==> src/rtl/gb_trace_pkg.sv <==
// gb_trace_pkg: shared types and default sizes for the GameBoy execution-trace recorder
package gb_trace_pkg;
    localparam int TRACE_ADDR_W  = 16;
    localparam int TRACE_IR_W    = 8;
    localparam int TRACE_STATE_W = 6;
    localparam int TRACE_DEPTH   = 64;
    localparam int TRACE_NUM_BP  = 4;
    localparam int TRACE_ENTRY_W = TRACE_ADDR_W + TRACE_IR_W + TRACE_STATE_W;
    typedef struct packed {
        logic [TRACE_ADDR_W-1:0]  pc;
        logic [TRACE_IR_W-1:0]    ir;
        logic [TRACE_STATE_W-1:0] cp_state;
    } trace_entry_t;
    typedef enum logic [1:0] {IDLE, ARMED, POST, FROZEN} trace_state_e;
endpackage

==> src/rtl/gb_trace_ram.sv <==
// gb_trace_ram: DEPTH x W trace storage with one write port and one registered read port
module gb_trace_ram #(
    parameter int W     = 30,
    parameter int DEPTH = 64
) (
    input  logic                     clk,
    input  logic                     we,
    input  logic [$clog2(DEPTH)-1:0] waddr,
    input  logic [W-1:0]             wdata,
    input  logic                     re,
    input  logic [$clog2(DEPTH)-1:0] raddr,
    output logic [W-1:0]             rdata
);
    logic [W-1:0] mem [DEPTH];
    always_ff @(posedge clk) begin
        if (we) mem[waddr] <= wdata;
        if (re) rdata <= mem[raddr];
    end
endmodule

==> src/rtl/gb_trace_buffer.sv <==
// gb_trace_buffer: circular instruction-trace recorder with PC breakpoints, trigger-and-freeze and indexed readout
module gb_trace_buffer
    import gb_trace_pkg::*;
#(
    parameter int ADDR_W  = TRACE_ADDR_W,
    parameter int IR_W    = TRACE_IR_W,
    parameter int STATE_W = TRACE_STATE_W,
    parameter int DEPTH   = TRACE_DEPTH,
    parameter int NUM_BP  = TRACE_NUM_BP
) (
    input  logic                            clk,
    input  logic                            rst,
    input  logic                            fetch_vld,
    input  logic [ADDR_W-1:0]               pc,
    input  logic [IR_W-1:0]                 ir,
    input  logic [STATE_W-1:0]              cp_state,
    input  logic                            arm,
    input  logic [$clog2(DEPTH)-1:0]        post_len,
    input  logic [NUM_BP-1:0]               bp_en,
    input  logic [NUM_BP*ADDR_W-1:0]        bp_addr,
    input  logic                            rd_req,
    input  logic [$clog2(DEPTH)-1:0]        rd_idx,
    output logic                            rd_vld,
    output logic [ADDR_W+IR_W+STATE_W-1:0]  rd_data,
    output logic                            rd_err,
    output logic [$clog2(DEPTH):0]          count,
    output logic                            frozen,
    output logic                            halt_req,
    output logic [NUM_BP-1:0]               bp_hit
);
    localparam int AW = $clog2(DEPTH);
    localparam int CW = AW + 1;
    localparam int EW = ADDR_W + IR_W + STATE_W;
    trace_state_e state, state_nxt;
    logic [NUM_BP-1:0] match;
    logic [AW-1:0]     wr_ptr, post_cnt, rd_phys;
    logic [EW-1:0]     ram_q;
    logic              cap, trig;
    for (genvar b = 0; b < NUM_BP; b++) begin : g_bp
        assign match[b] = bp_en[b] && (pc == bp_addr[b*ADDR_W +: ADDR_W]);
    end
    assign trig    = fetch_vld && |match;
    assign cap     = fetch_vld && !arm && (state == ARMED || state == POST);
    assign rd_phys = wr_ptr - count[AW-1:0] + rd_idx;
    assign frozen  = state == FROZEN;
    assign rd_data = (rd_vld && !rd_err) ? ram_q : '0;
    always_ff @(posedge clk) begin
        if (rst) state <= IDLE;
        else     state <= state_nxt;
    end
    // The trigger entry is stored first; post_cnt only counts entries after it.
    always_comb begin
        state_nxt = state;
        if (arm)
            state_nxt = ARMED;
        else if (cap && state == ARMED && trig)
            state_nxt = (post_cnt == '0) ? FROZEN : POST;
        else if (cap && state == POST && post_cnt == AW'(1))
            state_nxt = FROZEN;
    end
    always_ff @(posedge clk) begin
        if (rst) begin
            wr_ptr   <= '0;
            count    <= '0;
            post_cnt <= '0;
            halt_req <= 1'b0;
            bp_hit   <= '0;
            rd_vld   <= 1'b0;
            rd_err   <= 1'b0;
        end else begin
            rd_vld <= rd_req;
            rd_err <= rd_req && ({1'b0, rd_idx} >= count);
            if (arm) begin
                wr_ptr   <= '0;
                count    <= '0;
                post_cnt <= post_len;
                halt_req <= 1'b0;
                bp_hit   <= '0;
            end else begin
                if (cap) begin
                    wr_ptr <= wr_ptr + AW'(1);
                    if (count != CW'(DEPTH)) count <= count + CW'(1);
                    if (state == POST) post_cnt <= post_cnt - AW'(1);
                end
                if (state == ARMED && trig) begin
                    halt_req <= 1'b1;
                    bp_hit   <= bp_hit | match;
                end
            end
        end
    end
    gb_trace_ram #(.W(EW), .DEPTH(DEPTH)) u_ram (
        .clk   (clk),
        .we    (cap),
        .waddr (wr_ptr),
        .wdata ({pc, ir, cp_state}),
        .re    (rd_req),
        .raddr (rd_phys),
        .rdata (ram_q)
    );
endmodule

==> config.mk <==
export PLATFORM = asap7
export DESIGN_NAME = gb_trace_buffer
export DESIGN_NICKNAME = d
export VERILOG_FILES = /design/src/rtl/gb_trace_pkg.sv /design/src/rtl/gb_trace_ram.sv /design/src/rtl/gb_trace_buffer.sv
export SDC_FILE = /design/constraint.sdc
export NUM_CORES = 2
export LEC_CHECK = 0
export BUFFER_PORTS_ARGS = -buffer_cell BUFx2_ASAP7_75t_R
export CAP_MARGIN = 30
export CELL_PAD_IN_SITES_DETAIL_PLACEMENT = 0
export CELL_PAD_IN_SITES_GLOBAL_PLACEMENT = 1
export CORE_UTILIZATION = 24
export CORNER = BC
export DETAILED_ROUTE_END_ITERATION = 10
export PLACE_DENSITY = 0.43
export SKIP_LAST_GASP = 1
export SLEW_MARGIN = 30
export SYNTH_ARGS = -nofsm -noshare
export SYNTH_HDL_FRONTEND = slang
export SYNTH_SLANG_ARGS = --single-unit
==> constraint.sdc <==
# times in ps, capacitances in fF
create_clock -name clk -period 430 [get_ports clk]
set_input_delay 21.5 -clock clk [delete_from_list [all_inputs] [get_ports clk]]
set_output_delay 21.5 -clock clk [all_outputs]
set_load 1 [all_outputs]
==> results.json <==
{
  "vias_per_cell": 8.33,
  "intPower_w": 0.0126,
  "nets": 10357,
  "hold_violations": 0,
  "die_h_um": 75.6,
  "worst_slack_ps": -13.4,
  "skew_ps": 18.9,
  "grt_overflow_total": 0,
  "die_area_um2": 5720,
  "clock_path_buffers": 4,
  "fin_cells": 11144,
  "std_cell_rows": 272,
  "clock_latency_ps": 111,
  "power_density_nw_per_um2": 11800,
  "arrival_ps": 542,
  "tightestPinTransition_ps": 236,
  "tritoncts": "built",
  "syn2layout_area_growth_pct": 9.90,
  "portBuffers": 159,
  "clkPwrFrac_pct": 41.5,
  "slew_violations": 0,
  "rsz0062_at_grt": "true",
  "io_pins": 160,
  "status": "finished, violations left",
  "synthesis.area_um2": 1300,
  "synth_cell_types": 34,
  "syn_avg_cell_area_um2": 0.131,
  "cts.sinks": 1978,
  "fmax_mhz": 2260,
  "h-tree-depth": 3,
  "dr.pass1.iters": 5,
  "final_common_cell": "DFFHQNx1",
  "drc": 0,
  "syn_inst": 9956,
  "yosysWarnings": 1,
  "ys_ff_latch": 1978,
  "switchingPower_w": 0.00423,
  "maxCapViolations": 0,
  "period_share_pct": 103,
  "startpoint_type": "flip-flop",
  "worstSetupPathType": "reg -> reg",
  "grt_usage_pct": 9.05,
  "clockRootBuffer": "BUFx16f",
  "crit_fanout": 7,
  "clk_pin_slew_ps": 14,
  "num_antenna_cells": 0,
  "endpoint_kind": "flip-flop",
  "fp.coreArea_um2": 5410,
  "ir_worst_vdd_v": 0.00627,
  "drive_above_1_share_pct": 22.3,
  "wl_per_cell_um": 4.05,
  "cp.required_ps": 528,
  "whs_ps": 10.8,
  "violations": "negative setup slack",
  "num_vias": 92780,
  "period_needed_ps": 443,
  "ant_nets": 0,
  "mostFrequentLayoutCells": "DFFHQNx1 (1,978), NAND2x1 (1,933), AO21x1 (1,931)",
  "post-place-cells": 10522,
  "p_comb_share_pct": 15.5,
  "seqPwrFrac_pct": 43.0,
  "cts_buffers": 116,
  "drtIter0Drc": 2122,
  "place.gp.congestion": 0.567,
  "grt_first_pass_wirelength_mm": 60.6,
  "power_w": 0.0168,
  "slew_headroom_pct": 26.4,
  "syn-num-nets": 10078,
  "wirelength_mm": 45.1,
  "grt_pass1_vias": 79837,
  "setup_viol": 25,
  "leakagePower_nw": 947,
  "seq_area_frac_synth_pct": 44.3,
  "switching_share_pct": 25.1,
  "hold_class": "in -> reg",
  "grt_max_degree": 61,
  "start_util_pct": 24.1,
  "die_w_um": 75.6,
  "fill_cells": 23310,
  "dp_hpwl_mm": 30.1
}
stage by stage:
stage | util, % | cell area [um2] | worst slack [ps] | TNS (ps)
final | 26.5 | 1430 | -13.4 | -159
after global routing | 26.5 | 1430 | -25.1 | -582
after CTS | 26.3 | 1420 | -25.5 | -623
after detailed placement | 24.5 | 1330 | -64.9 | -1300
after global placement | 24.5 | 1330 | -83.6 | -1844
after floorplan | - | 1300 | 28.7 | 0
cell families (layout without fill, tap and decap cells):
| family | after synthesis | in the layout | synth area share (%) |
|---|---|---|---|
| xor+xnor | 68 | 68 | 0.840 |
| buf+inv | 1075 | 1445 | 6.04 |
| fa+ha+maj | 14 | 14 | 0.180 |
| flops | 1978 | 1978 | 44.3 |
| simple gates | 4113 | 4113 | 27.8 |
| compound gates | 2708 | 2708 | 20.8 |
worst paths after layout:
| kind | cells after the start | start | end | slack (ps) |
|---|---|---|---|---|
| max | 17 | count[1] | u_ram.rdata[9] | -13 |
| min | 7 | ir[0] | u_ram.mem[37][6] | 11 |
| max reg2reg | 17 | count[1] | u_ram.rdata[9] | -13 |
| min reg2reg | 2 | count[6] | count[6] | 51 |
critical path, stage by stage, from the launching register on:
cell and delay, ps:
DFFHQNx1 43, INVx2 10, FAx1 37, INVx1 13, FAx1 18, BUFx3 18
MAJx2 19, MAJx2 21, INVx2 7, FAx1 38, BUFx3 23, BUFx3 14
AND2x4 18, BUFx12f 17, BUFx3 26, OA21x2 16, OR5x1 41, OA211x2 31
cell usage after synthesis (all sizes together):
cell type,n,area share (%)
AOI21,4,0.036
AND2,53,0.36
OR2,9,0.061
XOR2,5,0.064
BUF,993,5.8
AND3,51,0.34
AND5,5,0.045
AO221,1,0.011
NOR3,1,0.012
AO33,480,5.4
NOR2,1949,13
AO21,1931,13
OR5,61,0.55
OA211,35,0.31
OR4,4,0.031
NAND2,1934,13
OAI21,2,0.018
OA222,3,0.040
OR3,15,0.10
INV,82,0.28
XNOR2,63,0.78
AOI22,3,0.034
AND4,31,0.24
FA,7,0.11
MAJ,7,0.071
DFFHQN,1978,44
AO32,1,0.0090
OA21,247,1.9
AOI221,1,0.016
final cells by class:
cell class | instances | area [um2] | share of cell area, %
multi-input cells | 6903 | 648 | 45.3
flip-flops and latches | 1978 | 577 | 40.3
repair buffers | 1154 | 114 | 7.96
clock buffers | 181 | 60.8 | 4.25
well taps | 818 | 23.9 | 1.67
inverters | 82 | 3.65 | 0.255
clock inverters | 28 | 3.32 | 0.232
power groups by stage:
stage                     combinational (W)  sequential, W  clock (W)
after global placement              0.00242        0.00749          0
final                               0.00261        0.00724    0.00699
after CTS                           0.00257        0.00725    0.00707
after global routing                0.00272        0.00724    0.00727
after detailed placement            0.00241        0.00749          0
after floorplan                     0.00176        0.00748          0
layer usage:
layer  global-route usage [%]  vias up  wire (um)
M1                          -    33967          -
M2                       22.9    54487      20400
M3                       18.5     3980      21600
M4                       1.37      344       2370
M5                      0.976        2        659
M6                          0        0          6
M7                          0        -          0
sequential cells by signal, indices dropped and copies added (netlist names):
signal / cells
rd_vld: 1
count: 7
rd_err: 1
post_cnt: 6
state: 2
u_ram.rdata: 30
u_ram.mem: 1920
halt_req: 1
bp_hit: 4
wr_ptr: 6
repair_timing:
action	in CTS	in global routing
pin swaps	45	30
hold buffers	347	2
resized for setup	84	54
endpoints found under the setup margin	30	30
hold endpoints to repair	1224	4
cloned	4	5
setup buffers	30	25
Note: power is estimated with default switching activity, not from simulation.
